### src/rtl/writeback_stage.sv
// RV32I writeback stage: MEM/WB pipeline register, load extraction, result mux
// and retired-instruction counter feeding the decode-stage register-file write port.
module writeback_stage #(
  parameter int DATA_WIDTH = 32,
  parameter int CNT_WIDTH  = 64
) (
  input  logic                  clk,
  input  logic                  rst_n,
  input  logic                  EnW,
  input  logic                  FlushW,
  input  logic                  ValidM,
  input  logic                  RegWriteM,
  input  logic [1:0]            ResultSrcM,
  input  logic [4:0]            RdM,
  input  logic [DATA_WIDTH-1:0] ALUResultM,
  input  logic [DATA_WIDTH-1:0] ReadDataM,
  input  logic [DATA_WIDTH-1:0] PCPlus4M,
  input  logic [DATA_WIDTH-1:0] ExtImmM,
  input  logic [2:0]            AddressingControlM,
  output logic [DATA_WIDTH-1:0] ResultW,
  output logic [4:0]            RdW,
  output logic                  RegWriteW,
  output logic                  ValidW,
  output logic [CNT_WIDTH-1:0]  InstRetW
);

  logic                  valid_q, regwrite_q;
  logic [1:0]            src_q;
  logic [4:0]            rd_q;
  logic [2:0]            funct3_q;
  logic [DATA_WIDTH-1:0] alu_q, rdata_q, pc4_q, imm_q;
  logic [CNT_WIDTH-1:0]  instret_q, instret_d;
  logic [DATA_WIDTH-1:0] load_d;
  logic [7:0]            byte_sel;
  logic [15:0]           half_sel;

  // An instruction leaves W whenever the register advances, including by flush.
  always_comb begin
    instret_d = instret_q;
    if (valid_q && (EnW || FlushW))
      instret_d = instret_q + {{(CNT_WIDTH-1){1'b0}}, 1'b1};
  end

  always_ff @(posedge clk or negedge rst_n) begin
    if (!rst_n) begin
      valid_q    <= 1'b0;
      regwrite_q <= 1'b0;
      src_q      <= 2'b00;
      rd_q       <= 5'd0;
      funct3_q   <= 3'd0;
      alu_q      <= '0;
      rdata_q    <= '0;
      pc4_q      <= '0;
      imm_q      <= '0;
      instret_q  <= '0;
    end else begin
      instret_q <= instret_d;
      if (FlushW) begin
        valid_q    <= 1'b0;
        regwrite_q <= 1'b0;
      end else if (EnW) begin
        valid_q    <= ValidM;
        regwrite_q <= RegWriteM;
        src_q      <= ResultSrcM;
        rd_q       <= RdM;
        funct3_q   <= AddressingControlM;
        alu_q      <= ALUResultM;
        rdata_q    <= ReadDataM;
        pc4_q      <= PCPlus4M;
        imm_q      <= ExtImmM;
      end
    end
  end

  always_comb begin
    byte_sel = 8'h00;
    case (alu_q[1:0])
      2'd0: byte_sel = rdata_q[7:0];
      2'd1: byte_sel = rdata_q[15:8];
      2'd2: byte_sel = rdata_q[23:16];
      default: byte_sel = rdata_q[31:24];
    endcase
    half_sel = alu_q[1] ? rdata_q[31:16] : rdata_q[15:0];
  end

  always_comb begin
    load_d = rdata_q;
    case (funct3_q)
      3'b000: load_d = {{24{byte_sel[7]}}, byte_sel};
      3'b100: load_d = {24'h000000, byte_sel};
      3'b001: load_d = {{16{half_sel[15]}}, half_sel};
      3'b101: load_d = {16'h0000, half_sel};
      default: load_d = rdata_q;
    endcase
  end

  always_comb begin
    ResultW = alu_q;
    case (src_q)
      2'b00: ResultW = alu_q;
      2'b01: ResultW = load_d;
      2'b10: ResultW = pc4_q;
      default: ResultW = imm_q;
    endcase
  end

  assign RdW       = rd_q;
  assign ValidW    = valid_q;
  assign RegWriteW = regwrite_q & valid_q & (rd_q != 5'd0);
  assign InstRetW  = instret_q;

endmodule
### config.mk
export PLATFORM = asap7
export DESIGN_NAME = writeback_stage
export DESIGN_NICKNAME = d
export VERILOG_FILES = /design/src/rtl/writeback_stage.sv
export SDC_FILE = /design/constraint.sdc
export NUM_CORES = 1
export LEC_CHECK = 0
export BUFFER_PORTS_ARGS = -buffer_cell BUFx2_ASAP7_75t_R
export CAP_MARGIN = 20
export CORE_ASPECT_RATIO = 1.1
export CORE_MARGIN = 1
export CORE_UTILIZATION = 55
export CORNER = BC
export CTS_CLUSTER_DIAMETER = 50
export CTS_CLUSTER_SIZE = 40
export DETAILED_ROUTE_END_ITERATION = 12
export GPL_ROUTABILITY_DRIVEN = 0
export PLACE_DENSITY = 0.86
export SLEW_MARGIN = 5
export SYNTH_ARGS = -nofsm -noshare
export SYNTH_HDL_FRONTEND = slang
export SYNTH_SLANG_ARGS = --single-unit
### constraint.sdc
# times in ps, capacitances in fF
create_clock -name clk -period 480 [get_ports clk]
set_input_delay 24 -clock clk [delete_from_list [all_inputs] [get_ports clk]]
set_output_delay 24 -clock clk [all_outputs]
set_load 10 [all_outputs]
### asap7_excerpts/config.mk
# Excerpt of asap7/config.mk
# The design's config.mk overrides what is set with ?=.
export DONT_USE_CELLS          = *x1p*_ASAP7* *xp*_ASAP7*
export DONT_USE_CELLS          += SDF* ICG*
export MIN_ROUTING_LAYER       ?= M2
export MIN_CLK_ROUTING_LAYER   ?= M4
export MAX_ROUTING_LAYER       ?= M7
### asap7_excerpts/tech.lef
# Excerpt of asap7/lef/asap7_tech_1x_201209.lef
LAYER M2
  TYPE ROUTING ;
  DIRECTION HORIZONTAL ;
  WIDTH 0.018 ;
  PITCH 0.045 0.036 ;
END M2
LAYER M3
  TYPE ROUTING ;
  DIRECTION VERTICAL ;
  PITCH 0.036 ;
  WIDTH 0.018 ;
END M3
LAYER M4
  TYPE ROUTING ;
  DIRECTION HORIZONTAL ;
  PITCH 0.048 ;
  WIDTH 0.024 ;
END M4
LAYER M5
  TYPE ROUTING ;
  DIRECTION VERTICAL ;
  PITCH 0.048 ;
  WIDTH 0.024 ;
END M5
LAYER M6
  TYPE ROUTING ;
  DIRECTION HORIZONTAL ;
  PITCH 0.064 ;
  WIDTH 0.032 ;
END M6
LAYER M7
  TYPE ROUTING ;
  DIRECTION VERTICAL ;
  PITCH 0.064 ;
  WIDTH 0.032 ;
  TYPE ROUTING ;
  DIRECTION VERTICAL ;
END M7
# Excerpt of asap7/lef/asap7sc7p5t_28_R_1x_220121a.lef
SITE asap7sc7p5t
  CLASS CORE ;
  SIZE 0.054 BY 0.270 ;
END asap7sc7p5t
### asap7_excerpts/setRC.tcl
# Excerpt of asap7/setRC.tcl
# kohm/um and fF/um, for estimates until the routed wires are extracted.
set_layer_rc -layer M2 -resistance 4.62311E-02 -capacitance 1.84542E-01
set_layer_rc -layer M3 -resistance 3.63251E-02 -capacitance 1.53955E-01
set_layer_rc -layer M4 -resistance 2.03083E-02 -capacitance 1.89434E-01
set_layer_rc -layer M5 -resistance 1.93005E-02 -capacitance 1.71593E-01
set_layer_rc -layer M6 -resistance 1.18619E-02 -capacitance 1.76146E-01
set_layer_rc -layer M7 -resistance 1.25311E-02 -capacitance 1.47030E-01
set_wire_rc -signal -resistance 3.23151E-02 -capacitance 1.73323E-01
set_wire_rc -clock -resistance 5.13971E-02 -capacitance 1.44549E-01
### asap7_excerpts/cells.lib
/* Excerpt of the cell library that the flow read, with its values unchanged. Cells: for some kinds
   of gate, the type with the most instances after synthesis of the first run. Some cells of the
   worst setup path after layout of the first run are included. Delay tables are given for some arcs
   of that path. All files have the units and conditions of the first. Everything else is left out.
   */
/* asap7/lib/NLDM/asap7sc7p5t_AO_RVT_FF_nldm_211120.lib.gz */
library (asap7sc7p5t_AO_RVT_FF_nldm_211120) {
  delay_model : table_lookup;
  capacitive_load_unit (1,ff);
  leakage_power_unit : "1pW";
  time_unit : "1ps";
  voltage_unit : "1V";
  input_threshold_pct_fall : 50;
  input_threshold_pct_rise : 50;
  nom_temperature : 0;
  nom_voltage : 0.77;
  output_threshold_pct_fall : 50;
  output_threshold_pct_rise : 50;
  slew_lower_threshold_pct_fall : 10;
  slew_lower_threshold_pct_rise : 10;
  slew_upper_threshold_pct_fall : 90;
  slew_upper_threshold_pct_rise : 90;
  operating_conditions (PVT_0P77V_0C) {
    process : 1;
    temperature : 0;
    voltage : 0.77;
  }
  cell (AO21x1_ASAP7_75t_R) {
    area : 0.08748;
    leakage_power () {
      value : 82.0151;
    }
    pin (Y) {
      direction : output;
      function : "(A1 * A2) + (B)";
    }
    pin (A1) {
      direction : input;
      capacitance : 0.620008;
    }
    pin (A2) {
      direction : input;
      capacitance : 0.634173;
    }
    pin (B) {
      direction : input;
      capacitance : 0.634463;
    }
  }
}
/* asap7/lib/NLDM/asap7sc7p5t_INVBUF_RVT_FF_nldm_220122.lib.gz */
library (asap7sc7p5t_INVBUF_RVT_FF_nldm_211120) {
  lu_table_template (delay_template_7x7_x1) {
    variable_1 : input_net_transition;
    variable_2 : total_output_net_capacitance;
  }
  cell (BUFx2_ASAP7_75t_R) {
    area : 0.0729;
    pin (Y) {
      direction : output;
      function : "A";
      timing () {
        related_pin : "A";
        timing_sense : positive_unate;
        timing_type : combinational;
        cell_fall (delay_template_7x7_x1) {
          index_1 ("5, 10, 20, 40, 80, 160, 320");
          index_2 ("1.44, 2.88, 5.76, 11.52, 23.04, 46.08, 92.16");
          values ( \
            "13.3951, 15.6055, 19.421, 26.363, 39.8217, 66.6058, 120.096", \
            "15.033, 17.2451, 21.0313, 27.9712, 41.4448, 68.2199, 121.71", \
            "18.1586, 20.3794, 24.1683, 31.066, 44.5322, 71.325, 124.821", \
            "22.9131, 25.2633, 29.1814, 36.1697, 49.6531, 76.4239, 129.922", \
            "29.5341, 32.0679, 36.0939, 43.2757, 56.7233, 83.4518, 136.725", \
            "38.7051, 41.5085, 45.8997, 53.2235, 66.7106, 93.3994, 146.873", \
            "51.8613, 55.0698, 59.9474, 67.7138, 81.4166, 108.192, 161.789" \
          );
        }
      }
    }
    pin (A) {
      direction : input;
      capacitance : 0.577042;
    }
  }
  cell (INVx1_ASAP7_75t_R) {
    area : 0.04374;
    leakage_power () {
      value : 32.6162;
    }
    pin (Y) {
      direction : output;
      function : "!A";
    }
    pin (A) {
      direction : input;
      capacitance : 0.683716;
    }
  }
}
/* asap7/lib/NLDM/asap7sc7p5t_SIMPLE_RVT_FF_nldm_211120.lib.gz */
library (asap7sc7p5t_SIMPLE_RVT_FF_nldm_250407) {
  cell (NOR2x1_ASAP7_75t_R) {
    area : 0.08748;
    cell_leakage_power : 45.8729;
    leakage_power () {
      value : 45.8729;
    }
    pin (Y) {
      direction : output;
      function : "(!A * !B)";
    }
    pin (A) {
      direction : input;
      capacitance : 1.08944;
    }
    pin (B) {
      direction : input;
      capacitance : 1.10419;
    }
  }
  cell (XNOR2x2_ASAP7_75t_R) {
    area : 0.16038;
    cell_leakage_power : 154.365;
    leakage_power () {
      value : 154.365;
    }
    pin (Y) {
      direction : output;
      function : "(A * B) + (!A * !B)";
    }
    pin (A) {
      direction : input;
      capacitance : 1.08224;
    }
    pin (B) {
      direction : input;
      capacitance : 1.01434;
    }
  }
}
/* asap7/lib/NLDM/asap7sc7p5t_SEQ_RVT_FF_nldm_220123.lib */
library (asap7sc7p5t_SEQ_RVT_FF_nldm_220123) {
  lu_table_template (delay_template_7x7) {
    variable_1 : input_net_transition;
    variable_2 : total_output_net_capacitance;
  }
  cell (DFFASRHQNx1_ASAP7_75t_R) {
    area : 0.37908;
    leakage_power () {
      value : 190.671;
    }
    pin (QN) {
      direction : output;
      function : "IQN";
      timing () {
        related_pin : "CLK";
        timing_sense : non_unate;
        timing_type : rising_edge;
        cell_fall (delay_template_7x7) {
          index_1 ("5, 10, 20, 40, 80, 160, 320");
          index_2 ("0.72, 1.44, 2.88, 5.76, 11.52, 23.04, 46.08");
          values ( \
            "36.5224, 40.4407, 46.7566, 56.3899, 71.9257, 99.6584, 153.253", \
            "38.0546, 41.9779, 48.2945, 57.9249, 73.4601, 101.169, 154.744", \
            "40.8568, 44.7739, 51.0991, 60.73, 76.2625, 103.966, 157.508", \
            "45.0069, 48.9207, 55.2367, 64.8754, 80.4174, 108.155, 161.747", \
            "50.5199, 54.4289, 60.7485, 70.3828, 85.9414, 113.695, 167.257", \
            "57.7569, 61.6462, 67.9493, 77.5765, 93.1119, 120.851, 174.49", \
            "66.8251, 70.6945, 76.9778, 86.5942, 102.135, 129.85, 183.41" \
          );
        }
      }
    }
    pin (CLK) {
      direction : input;
      capacitance : 0.503152;
    }
    pin (D) {
      direction : input;
      capacitance : 0.623429;
    }
    pin (RESETN) {
      direction : input;
      capacitance : 0.802909;
    }
    pin (SETN) {
      direction : input;
      capacitance : 1.16446;
    }
    ff (IQN,IQNN) {
      clear : "!SETN";
      clocked_on : "CLK";
      next_state : "!D";
      preset : "!RESETN";
    }
  }
}
### The excerpt's cells in the synthesized netlist of the first run

Instances and area
* DFFASRHQNx1: count 204, area of all instances 77.332 um^2
* AO21x1: count 175, area of all instances 15.309 um^2
* NOR2x1: count 112, area of all instances 9.798 um^2
* INVx1: count 110, area of all instances 4.811 um^2
* XNOR2x2: count 58, area of all instances 9.302 um^2
* BUFx2: count 57, area of all instances 4.155 um^2
* other types (26): count 299, area of all instances 33.155 um^2
* total: count 1015, area of all instances 153.863 um^2

### Cell delays on the worst setup path of the routed design of the first run

Loads are pin plus wire capacitance. Wire resistance can move a delay away from a plain table lookup.

* path kind: register to output
* launch clock arrival: 71.2 ps

Arcs
* DFFASRHQNx1: pins CLK -> QN, transitions rise -> fall, wire delay to the input 0.0 ps, slew at the input 39.0 ps, output load 12.29 fF, cell delay 81.7 ps
* INVx1: pins A -> Y, transitions fall -> rise, wire delay to the input 0.8 ps, slew at the input 73.6 ps, output load 10.69 fF, cell delay 54.2 ps
* AOI211x1: pins A2 -> Y, transitions rise -> fall, wire delay to the input 1.4 ps, slew at the input 80.1 ps, output load 0.70 fF, cell delay 26.2 ps
* OA211x2: pins A2 -> Y, transitions fall -> fall, wire delay to the input 0.1 ps, slew at the input 29.1 ps, output load 3.35 fF, cell delay 32.6 ps
* OAI21x1: pins A1 -> Y, transitions fall -> rise, wire delay to the input 0.4 ps, slew at the input 16.6 ps, output load 15.21 fF, cell delay 45.8 ps
* OA211x2: pins B -> Y, transitions rise -> rise, wire delay to the input 6.3 ps, slew at the input 99.7 ps, output load 1.33 fF, cell delay 32.2 ps
* AOI221x1: pins C -> Y, transitions rise -> fall, wire delay to the input 0.1 ps, slew at the input 11.4 ps, output load 1.20 fF, cell delay 11.4 ps
* BUFx2: pins A -> Y, transitions fall -> fall, wire delay to the input 0.2 ps, slew at the input 29.9 ps, output load 10.30 fF, cell delay 31.4 ps

* arrival time: 397.2 ps
* required time: 456.0 ps
* path slack: 58.8 ps

==> results by group, run 1 <==
Clock tree
  – CTS tree: built
  – Root Driver: BUFx4
  – CTS buffer count: 9
  – Post-CTS Setup Inserts: 0
  – Clock Path Buffers: 3
  – Clock sinks: 204
  – Clk pin slew, worst setup/hold paths: about 40 ps
  – H-Tree Depth: 1
  – Clock Latency Late Sink: approximately 70 ps

Setup path
  – Critical Path Sink Type: output port
  – Depth of the most critical reg-to-reg path: 6
  – Crit path max fanout: 16
  – CP delay by family, top: compound AO/OA/AOI/OAI gates
  – Critical path depth in cells: 7
  – Critical path required time: 456 ps
  – CP Cell Sequence: INVx1, AOI211x1, OA211x2, OAI21x1, OA211x2, AOI221x1, BUFx2
  – CP Class: flop to output port
  – Slowest library cell on the worst path: DFFASRHQNx1
  – Most used cell, CP: OA211x2
  – Slowest stage delay, CP: 82 ps
  – Worst EP arrival: 397 ps
  – Startpoint types: flop
  – Bufs and invs on worst path: 2

Timing
  – Worst slew pin tran: 369.9 ps
  – # setup viols final: 0
  – Crit share post-route: between 80% and 90%
  – Hold slack final: -0.8405 ps
  – Post-layout worst setup margin: 58.81 ps
  – F_max: around 2400 MHz
  – TNS Setup: 0 ps
  – Fin. max-slew vios: 46
  – Final hold violations: 3
  – Unrepaired setup endpoints after global routing: no
  – Tmin final: 421.2 ps
  – Final Skew: 10.13 ps
  – Relative slew margins: -15.58%

Synth
  – Largest family of logic cells by synthesized area: compound AO/OA/AOI/OAI gates
  – FF+latch count, synth: 204
  – Adder-Cell Fraction of Synth Area: 0%
  – Compound-Gate Fraction of Synth Area: about a fifth
  – Avg Inst Size Synth: 0.1516 µm²
  – Simple-gate portion of the synthesized area: 17.85%
  – Cell accounting for the most synthesized area: DFFASRHQNx1
  – Sequential element share of the synthesized area: 50.26%
  – Post-synthesis xor/xnor area fraction: approximately 6.4%
  – Post-synth top area share: 50.26%
  – Synth unique cells: 32
  – Synth top area cells: DFFASRHQNx1 50%, AO21x1 9.9%, NOR2x1 6.4%, XNOR2x2 6.0%, INVx1 3.1%
  – Ys Warns: 1
  – Synth Instances: 1015
  – Netlist Area Pre-Place: 153.9 µm²

Power and ir drop
  – Gate power share: ~45%
  – Clock power share: 15.6%
  – Maximum vdd ir drop: 4619 µV
  – Sw frac: a little over two fifths
  – Seq pwr share: between 30% and 40%
  – P per Cell Area: slightly above 8000 nW/µm²
  – Internal Power: between 1 and 1.5 mW
  – LEAKAGE: 102.7 nW
  – Switching pwr: 747.4 µW

Floorplan
  – Die Y: around 20 µm
  – Total die area: 350.7 µm²
  – Core Region: 274.3 µm²
  – I/O pin count: approximately 250
  – Row cnt: 64
  – Initial Util: 56.09%
  – Die W: 17.95 µm

Routing
  – Final wirelength: 4369 µm
  – Vias/cell: 6.997
  – 1st-iter DRT viols: 412
  – ANT nets after route: 0
  – 1st-pass router iterations: 4
  – WL M2: between 1000 and 1500 µm
  – Wirelength per Cell: 2.189 µm
  – Routed wl M4: 617 µm
  – Max Used Layer: M5
  – M3 routed WL: 2317 µm
  – Residual DRC count: 0
  – Via Count: 13967

Cells and area
  – Leading cell type in the layout, fill and taps excluded: BUFx2
  – Final #Nets: 2013
  – N_diodes: 0
  – Share of post-route cells with drive strength above 1: 45.77%
  – Area growth syn-to-layout: 40.12%
  – Layout Utilization: 78.59%
  – Commonest non-fill, non-tap cells in the layout: 688 x BUFx2, 204 x DFFASRHQNx1, 204 x TIEHIx1

Placed design
  – Port bufs: 246
  – Pre-CTS setup slack: between 100 and 150 ps
  – Dpl hpwl: 2705 µm

GRT
  – All-Layer GR Usage: 13.97%
  – Largest net degree at the start of global routing: 128
  – First-pass GRT wire length: 6391 µm
  – Number of global-route vias before repair: roughly 13000
  – Remaining global-route overflow: 0

Run status
  – Failing checks: hold timing, slew limit
  – Status: complete, but fails checks

Min path
  – Hold path cells: 5
  – Worst hold path class: primary input to flop

Flow run
  – Max_cap viols: 0
-- layout make-up --
class,instances,area [µm²]
clock buffer,9,1.356
fill,1133,58.74
clock inverter,1,0.5540
timing repair buffer,700,51.69
sequential,204,77.33
inverter,110,4.811
multi-input combinational,640,67.20
tie,204,8.923
tap,128,3.732
-- cell usage after synthesis --
library cell	number
AOI221x1	12
INVx1	110
AO21x1	175
AND5x1	1
AO222x2	8
NAND2x1	11
OR3x1	32
OR2x2	13
BUFx2	57
OAI22x1	7
NOR2x1	112
OA21x2	17
BUFx6f	2
OA211x2	22
AND2x2	16
NOR2x2	1
OAI21x1	7
TIEHIx1	1
OA222x2	2
DFFASRHQNx1	204
AOI22x1	1
OR4x1	43
AOI21x1	12
BUFx3	1
XNOR2x2	58
AO221x1	9
NOR3x1	1
AND3x1	47
OR5x1	21
XNOR2x1	3
AOI211x1	1
OA22x2	8
-- worst paths after layout --
kind	startpoint	end	slack, ps
max	alu_q[1]	ResultW[21]	59
min	ExtImmM[11]	imm_q[11]	-0.8
max reg2reg	InstRetW[0]	InstRetW[52]	156
min reg2reg	InstRetW[11]	InstRetW[11]	46
max in group asynchronous	rst_n	InstRetW[48]	351
min in group asynchronous	rst_n	alu_q[26]	4
-- registers in the layout, summed over array words and instances, names as in the netlist --
register and cells:
regwrite_q 1, alu_q 32, funct3_q 3, rdata_q 32, pc4_q 32, src_q 2, ValidW 1, imm_q 32
RdW 5, InstRetW 64
-- through the flow --
stage          total power, mW  hold slack, ps  cell area, µm²  std cells
4_1_cts                  1.750          -26.63           205.6       1863
2_1_floorplan            1.258           7.097           162.7       1218
3_3_place_gp             1.397           35.46           181.0       1541
5_1_grt                  1.831        0.003393           215.6       1996
3_5_place_dp             1.403           35.91           181.0       1541
6_report                 1.793         -0.8405           215.6       1996
-- power groups by stage --
stage	combinational, mW	sequential [mW]	clock (mW)
after floorplan	0.557	0.702	0
after detailed placement	0.681	0.722	0
after global routing	0.822	0.716	0.293
after CTS	0.762	0.707	0.281
after global placement	0.676	0.721	0
final	0.801	0.712	0.280
-- what timing repair did --
action / in CTS / in global routing
hold buffers: 312 / 131
gates resized for setup: 0 / 0
endpoints found under the hold margin: 176 / 59
-- layer usage --
layer | vias to the layer above | track usage, %
M4 | 184 | 3.997
M6 | 0 | 0
M5 | 0 | 4.823
M7 | - | 0
M2 | 7386 | 29.71
M3 | 1403 | 29.74
M1 | 4994 | -
-- cell families (layout without fill, tap and decap cells) --
group,count (synthesis),count (layout)
buf+inv,170,820
simple gates,298,298
flops,204,204
xor+xnor,61,61
compound gates,281,281
other cells,1,204
-- tightest hold or removal path, cell delays in order --
cell	delay [ps]
BUFx2	11
BUFx2	12
BUFx2	12
AO21x1	14
BUFx2	14
Note: power is estimated with default switching activity, not from simulation.
==> inputs of run 2 (changes only) <==
--- a/config.mk
+++ b/config.mk
@@ -9,13 +9,13 @@
 export CAP_MARGIN = 20
 export CORE_ASPECT_RATIO = 1.1
 export CORE_MARGIN = 1
-export CORE_UTILIZATION = 55
+export CORE_UTILIZATION = 54
 export CORNER = BC
 export CTS_CLUSTER_DIAMETER = 50
 export CTS_CLUSTER_SIZE = 40
 export DETAILED_ROUTE_END_ITERATION = 12
 export GPL_ROUTABILITY_DRIVEN = 0
-export PLACE_DENSITY = 0.86
+export PLACE_DENSITY = 0.85
 export SLEW_MARGIN = 5
 export SYNTH_ARGS = -nofsm -noshare
 export SYNTH_HDL_FRONTEND = slang
==> results by group, run 2 (synthesis gave the netlist of run 1 again) <==
Clock tree
  – Clock sinks: 204 (unchanged)
  – Post-cts resize count: 0 (unchanged)
  – Clock Latency Late Sink: 70 ps (about the same)
  – CTS buffer count: 9 (unchanged)
  – H-Tree Depth: 1 (unchanged)
  – Clk pin slew, worst setup/hold paths: 30 ps (-9 ps)
  – Clock Path Buffers: 3 (unchanged)
  – Root Driver: BUFx4
  – CTS tree: built

Power and ir drop
  – Switching pwr: 751.0 µW (+0.49%)
  – Maximum vdd ir drop: 5506 µV (+19%)
  – Clock power share: 15.7% (about the same)
  – Sw frac: 41.83% (+0.15 points)
  – Internal Power: 1.044 mW (-0.12%)
  – Gate power share: 44.7% (about the same)
  – LEAKAGE: 102.3 nW (-0.38%)
  – P per Cell Area: 8341 nW/µm² (+0.28%)
  – Seq pwr share: 39.6% (about the same)

Timing
  – F_max: 2364 MHz (-0.44%)
  – Worst slew pin tran: 271.1 ps (-98.74 ps)
  – Crit share post-route: 88.14% (+0.39 points)
  – Final hold violations: 1 (-2)
  – Tmin final: 423.1 ps (+1.876 ps)
  – # setup viols final: 0 (unchanged)
  – TNS Setup: 0 ps (unchanged)
  – Fin. max-slew vios: 0 (-100%)
  – Hold slack final: -1.203 ps (-0.3622 ps)
  – Unrepaired setup endpoints after global routing: no
  – Relative slew margins: 15.27% (+31 points)
  – Final Skew: 10.68 ps (+0.5498 ps)

Floorplan
  – Initial Util: 54.66% (-1.4 points)
  – Total die area: 356.5 µm² (+1.6%)
  – Core Region: 281.5 µm² (+2.6%)
  – Die W: 18.09 µm (+0.82%)
  – Die Y: 19.70 µm (+0.82%)
  – Row cnt: 65 (+1.6%)
  – I/O pin count: 247 (unchanged)

Cells and area
  – Final instance area: 215.3 µm² (-0.15%)
  – N_diodes: 0 (unchanged)
  – Final #Nets: 2008 (-0.25%)
  – Commonest non-fill, non-tap cells in the layout: 684 x BUFx2, 204 x DFFASRHQNx1, 204 x TIEHIx1
  – Max FFs per register: 64 (unchanged)
  – Share of post-route cells with drive strength above 1: 45.63% (-0.15 points)
  – Area growth syn-to-layout: 39.91%
  – Leading cell type in the layout, fill and taps excluded: BUFx2

GRT
  – All-Layer GR Usage: 13.88% (-0.088 points)
  – First-pass GRT wire length: 6397 µm (about the same)
  – Remaining global-route overflow: 0 (unchanged)
  – Number of global-route vias before repair: 12518 (-0.064%)
  – Largest net degree at the start of global routing: 94 (-27%)

Placed design
  – Placed Instance Area: 181.0 µm² (about the same)
  – Dpl hpwl: 2713 µm (+0.30%)
  – Port bufs: 246 (unchanged)

Routing
  – 1st-pass router iterations: 4 (unchanged)
  – ANT nets after route: 0 (unchanged)
  – 1st-iter DRT viols: 430 (+4.4%)
  – Final wirelength: 4442 µm (+1.7%)
  – Via Count: 13966 (-0.0072%)
  – Vias/cell: 7.008 (+0.14%)
  – Wirelength per Cell: 2.229 µm (+1.8%)
  – Residual DRC count: 0 (unchanged)

Flow run
  – Max_cap viols: 0 (unchanged)

Run status
  – Status: complete, but fails checks
  – Failing checks: hold timing

Setup path
  – Critical path required time: 456 ps (about the same)
  – Reg2reg end: InstRetW[56]
  – Worst EP arrival: 399 ps (+2 ps)
  – Critical Path Sink Type: output port
  – CP Class: flop to output port
  – Depth of the most critical reg-to-reg path: 6 (unchanged)
  – Most used cell, CP: OA211x2
  – Slowest library cell on the worst path: DFFASRHQNx1
  – Startpoint types: flop
  – Slowest stage delay, CP: 80 ps (-2 ps)
  – Origin of the critical flop-to-flop path: InstRetW[0]
  – Reg2reg setup slack: 157 ps (about the same)
  – Crit path max fanout: 16 (unchanged)
  – CP Cell Sequence: INVx1, AOI211x1, OA211x2, OAI21x1, OA211x2, AOI221x1, BUFx2

Min path
  – Worst hold path class: primary input to asynchronous set/reset pin
==> run 2: layer usage <==
layer	vias to the layer above	wire (µm)	track usage (%)	share of wire [%]
M6	2	0	0	0
M4	213	617	3.418	14
M7	-	3	0.1105	0.068
M5	4	248	4.779	5.6
M2	7374	1214	29.25	27
M3	1389	2358	30.15	53
M1	4984	-	-	-
==> run 2: cell type report <==
cell class              instances  area, µm²
flip-flops and latches        204      77.33
clock buffers                   9      1.356
tie cells                     204      8.923
inverters                     110      4.811
multi-input cells             640      67.20
well taps                     130      3.791
fillers                      1168      66.19
clock inverters                 1     0.5540
repair buffers                695      51.31
==> run 2: power by group through the flow <==
stage          Sequential (mW)  Combinational, mW  Clock, mW
3_3_place_gp             0.719              0.676          0
3_5_place_dp             0.721              0.681          0
4_1_cts                  0.706              0.762      0.279
6_report                 0.711              0.803      0.282
2_1_floorplan            0.702              0.557          0
5_1_grt                  0.714              0.824      0.294
==> run 2: worst max path at each step <==
| stage | from | to |
|---|---|---|
| 2_1_floorplan | InstRetW[0] | InstRetW[52] |
| 3_3_place_gp | EnW | InstRetW[52] |
| 3_5_place_dp | EnW | InstRetW[52] |
| 4_1_cts | alu_q[1] | ResultW[26] |
| 5_1_grt | alu_q[1] | ResultW[22] |
| 6_report | alu_q[1] | ResultW[22] |
==> run 2: per-stage QoR <==
| stage | setup slack [ps] | hold slack [ps] | utilization, % | total power [mW] | std cells |
|---|---|---|---|---|---|
| floorplan | 211.3 | 7.097 | - | 1.258 | 1218 |
| global placement | 142.5 | 38.79 | 64.29 | 1.396 | 1542 |
| detailed placement | 140.3 | 38.95 | 64.29 | 1.402 | 1542 |
| CTS | 68.60 | -24.76 | 73.05 | 1.747 | 1864 |
| global route | 45.12 | -2.564 | 76.48 | 1.832 | 1993 |
| finish | 56.94 | -1.203 | 76.48 | 1.796 | 1993 |
==> run 2: critical path, delay by kind of cell, from the launching register on <==
family,cells,cell delay (ps)
compound gates,5,150
buf+inv,2,91
flops,1,80
==> run 2: repair_timing <==
item                                    CTS  global route
hold buffers                            312           127
setup buffers                             0             0
hold endpoints to repair                190            99
endpoints found under the setup margin    0             0
==> inputs of run 3 (changes only) <==
--- a/config.mk
+++ b/config.mk
@@ -7,15 +7,17 @@
 export LEC_CHECK = 0
 export BUFFER_PORTS_ARGS = -buffer_cell BUFx2_ASAP7_75t_R
 export CAP_MARGIN = 20
+export CELL_PAD_IN_SITES_DETAIL_PLACEMENT = 1
+export CELL_PAD_IN_SITES_GLOBAL_PLACEMENT = 1
 export CORE_ASPECT_RATIO = 1.1
 export CORE_MARGIN = 1
-export CORE_UTILIZATION = 54
+export CORE_UTILIZATION = 48
 export CORNER = BC
 export CTS_CLUSTER_DIAMETER = 50
 export CTS_CLUSTER_SIZE = 40
 export DETAILED_ROUTE_END_ITERATION = 12
 export GPL_ROUTABILITY_DRIVEN = 0
-export PLACE_DENSITY = 0.85
+export PLACE_DENSITY = 0.92
 export SLEW_MARGIN = 5
 export SYNTH_ARGS = -nofsm -noshare
 export SYNTH_HDL_FRONTEND = slang
==> results by group, run 3 (synthesis gave the netlist of run 1 again) <==
Setup path
  – CP Cell Sequence: INVx1, AOI211x1, OA211x2, OAI21x1, OA211x2, AOI221x1, BUFx2
  – CP Class: flop to output port
  – Origin of the critical flop-to-flop path: InstRetW[0]
  – Reg2reg end: InstRetW[52]
  – Slowest stage delay, CP: 84 ps (+4 ps)
  – Critical path required time: 456 ps (about the same)
  – Critical Path Sink Type: output port
  – Startpoint types: flop
  – Crit path max fanout: 16 (unchanged)
  – Reg2reg setup slack: 151 ps (-6 ps)
  – Worst EP arrival: 418 ps (+19 ps)
  – Most used cell, CP: OA211x2
  – Depth of the most critical reg-to-reg path: 6 (unchanged)
  – Slowest library cell on the worst path: DFFASRHQNx1

Timing
  – Hold slack final: -0.9326 ps (+0.2701 ps)
  – TNS Setup: 0 ps (unchanged)
  – Fin. max-slew vios: 0 (unchanged)
  – Unrepaired setup endpoints after global routing: no
  – Final hold violations: 1 (unchanged)
  – Tmin final: 441.6 ps (+18.54 ps)
  – Relative slew margins: 2.175% (-13 points)
  – Crit share post-route: 92.00% (+3.9 points)
  – # setup viols final: 0 (unchanged)
  – Final Skew: 13.35 ps (+2.675 ps)
  – Worst slew pin tran: 313.0 ps (+41.91 ps)
  – F_max: 2264 MHz (-4.2%)

Cells and area
  – Share of post-route cells with drive strength above 1: 45.97% (+0.35 points)
  – Final instance area: 216.4 µm² (+0.53%)
  – Sequential cell area: 77.33 µm² (unchanged)
  – Commonest non-fill, non-tap cells in the layout: 694 x BUFx2, 204 x DFFASRHQNx1, 204 x TIEHIx1
  – Area growth syn-to-layout: 40.65%
  – Filler cells: 2595 (+120%)
  – Max FFs per register: 64 (unchanged)
  – Leading cell type in the layout, fill and taps excluded: BUFx2
  – N_diodes: 0 (unchanged)
  – Post-Layout Cell Count: 2013 (+1.0%)
  – Multi-input gate area: 67.20 µm² (unchanged)
  – Final #Nets: 2020 (+0.60%)

Placed design
  – Dpl hpwl: 3049 µm (+12%)
  – Placed Instance Area: 181.3 µm² (+0.19%)
  – Placed insts: 1552 (+0.65%)
  – Port bufs: 246 (unchanged)

Power and ir drop
  – P per Cell Area: 8489 nW/µm² (+1.8%)
  – Internal Power: 1.048 mW (+0.34%)
  – Maximum vdd ir drop: 3764 µV (-32%)
  – Seq pwr share: 39.0% (-0.6 points)
  – Gate power share: 45.3% (+0.6 points)
  – Sw frac: 42.95% (+1.1 points)
  – Clock power share: 15.7% (about the same)
  – Switching pwr: 789.0 µW (+5.1%)
  – Power, Total: 1.837 mW (+2.3%)
  – LEAKAGE: 103.0 nW (+0.68%)

Floorplan
  – Initial Util: 48.55% (-6.1 points)
  – Die W: 19.07 µm (+5.4%)
  – Total die area: 396.2 µm² (+11%)
  – Die Y: 20.78 µm (+5.5%)
  – Row cnt: 69 (+6.2%)
  – I/O pin count: 247 (unchanged)
  – Core Region: 316.9 µm² (+13%)

Clock tree
  – Clock Path Buffers: 3 (unchanged)
  – Clock Latency Late Sink: 73 ps (+3 ps)
  – Clk pin slew, worst setup/hold paths: 37 ps (+7 ps)
  – CTS buffer count: 9 (unchanged)
  – H-Tree Depth: 1 (unchanged)
  – Root Driver: BUFx4
  – CTS tree: built
  – Clock sinks: 204 (unchanged)

Routing
  – Routed wl M4: 689 µm (+12%)
  – WL M2: 1658 µm (+37%)
  – ANT nets after route: 0 (unchanged)
  – Wirelength per Cell: 2.932 µm (+32%)
  – 1st-pass router iterations: 4 (unchanged)
  – M3 routed WL: 3222 µm (+37%)
  – 1st-iter DRT viols: 377 (-12%)
  – Residual DRC count: 0 (unchanged)
  – Vias/cell: 7.537 (+7.5%)
  – Final wirelength: 5903 µm (+33%)
  – Via Count: 15171 (+8.6%)

GRT
  – Remaining global-route overflow: 0 (unchanged)
  – Number of global-route vias before repair: 13343 (+6.6%)
  – First-pass GRT wire length: 7593 µm (+19%)
  – All-Layer GR Usage: 15.31% (+1.4 points)
  – Largest net degree at the start of global routing: 99 (+5.3%)

Min path
  – Worst hold path class: primary input to flop
  – Hold path startpoint: PCPlus4M[30]
  – Hold Path End: pc4_q[30]
  – Hold path cells: 5

Run status
  – Failing checks: hold timing
  – Status: complete, but fails checks

Flow run
  – Max_cap viols: 0 (unchanged)
==> run 3: what timing repair did <==
| item | 4_1_cts | 5_1_grt |
|---|---|---|
| resized for setup | 0 | 0 |
| hold buffers | 313 | 136 |
| endpoints found under the hold margin | 219 | 68 |
| setup buffers | 0 | 0 |
==> run 3: power groups by stage <==
stage	sequential [mW]	combinational [mW]	clock (mW)
global placement	0.720	0.679	0
detailed placement	0.722	0.686	0
global route	0.719	0.849	0.301
finish	0.717	0.832	0.288
CTS	0.707	0.768	0.284
floorplan	0.702	0.557	0
==> run 3: worst max path at each step <==
stage	startpoint	end	slack, ps	cells past startpoint
global route	alu_q[1]	ResultW[23]	40	7
global placement	alu_q[1]	ResultW[21]	157	7
CTS	alu_q[1]	ResultW[25]	74	7
detailed placement	alu_q[1]	ResultW[25]	151	7
floorplan	InstRetW[0]	InstRetW[52]	211	7
finish	alu_q[1]	ResultW[24]	38	7
==> run 3: routing by layer <==
metal / share of wire, % / GRT usage, %
M2: 28 / 29.87
M3: 55 / 35.11
M4: 12 / 3.648
M5: 5.5 / 5.594
M6: 0 / 0
M7: 0.085 / 0
==> run 3: area by class of cell <==
class | instances | share of cell area (%)
multi-input combinational | 640 | 31.05
tie | 204 | 4.123
tap | 138 | 1.859
clock buffer | 9 | 0.6266
clock inverter | 1 | 0.2560
inverter | 110 | 2.223
timing repair buffer | 707 | 24.13
sequential | 204 | 35.73
==> run 3: per-stage QoR <==
| stage | utilization [%] | setup slack [ps] |
|---|---|---|
| after floorplan | - | 211.3 |
| after global placement | 57.21 | 157.1 |
| after global routing | 68.29 | 39.92 |
| after detailed placement | 57.21 | 150.8 |
| final | 68.29 | 38.39 |
| after CTS | 65.02 | 73.70 |
==> run 3: worst max-delay path, delay by kind of cell (launching register included) <==
family                 cells  cell delay (ps)
AO/OA/AOI/OAI              5              156
buffers and inverters      2               92
flip-flops                 1               84
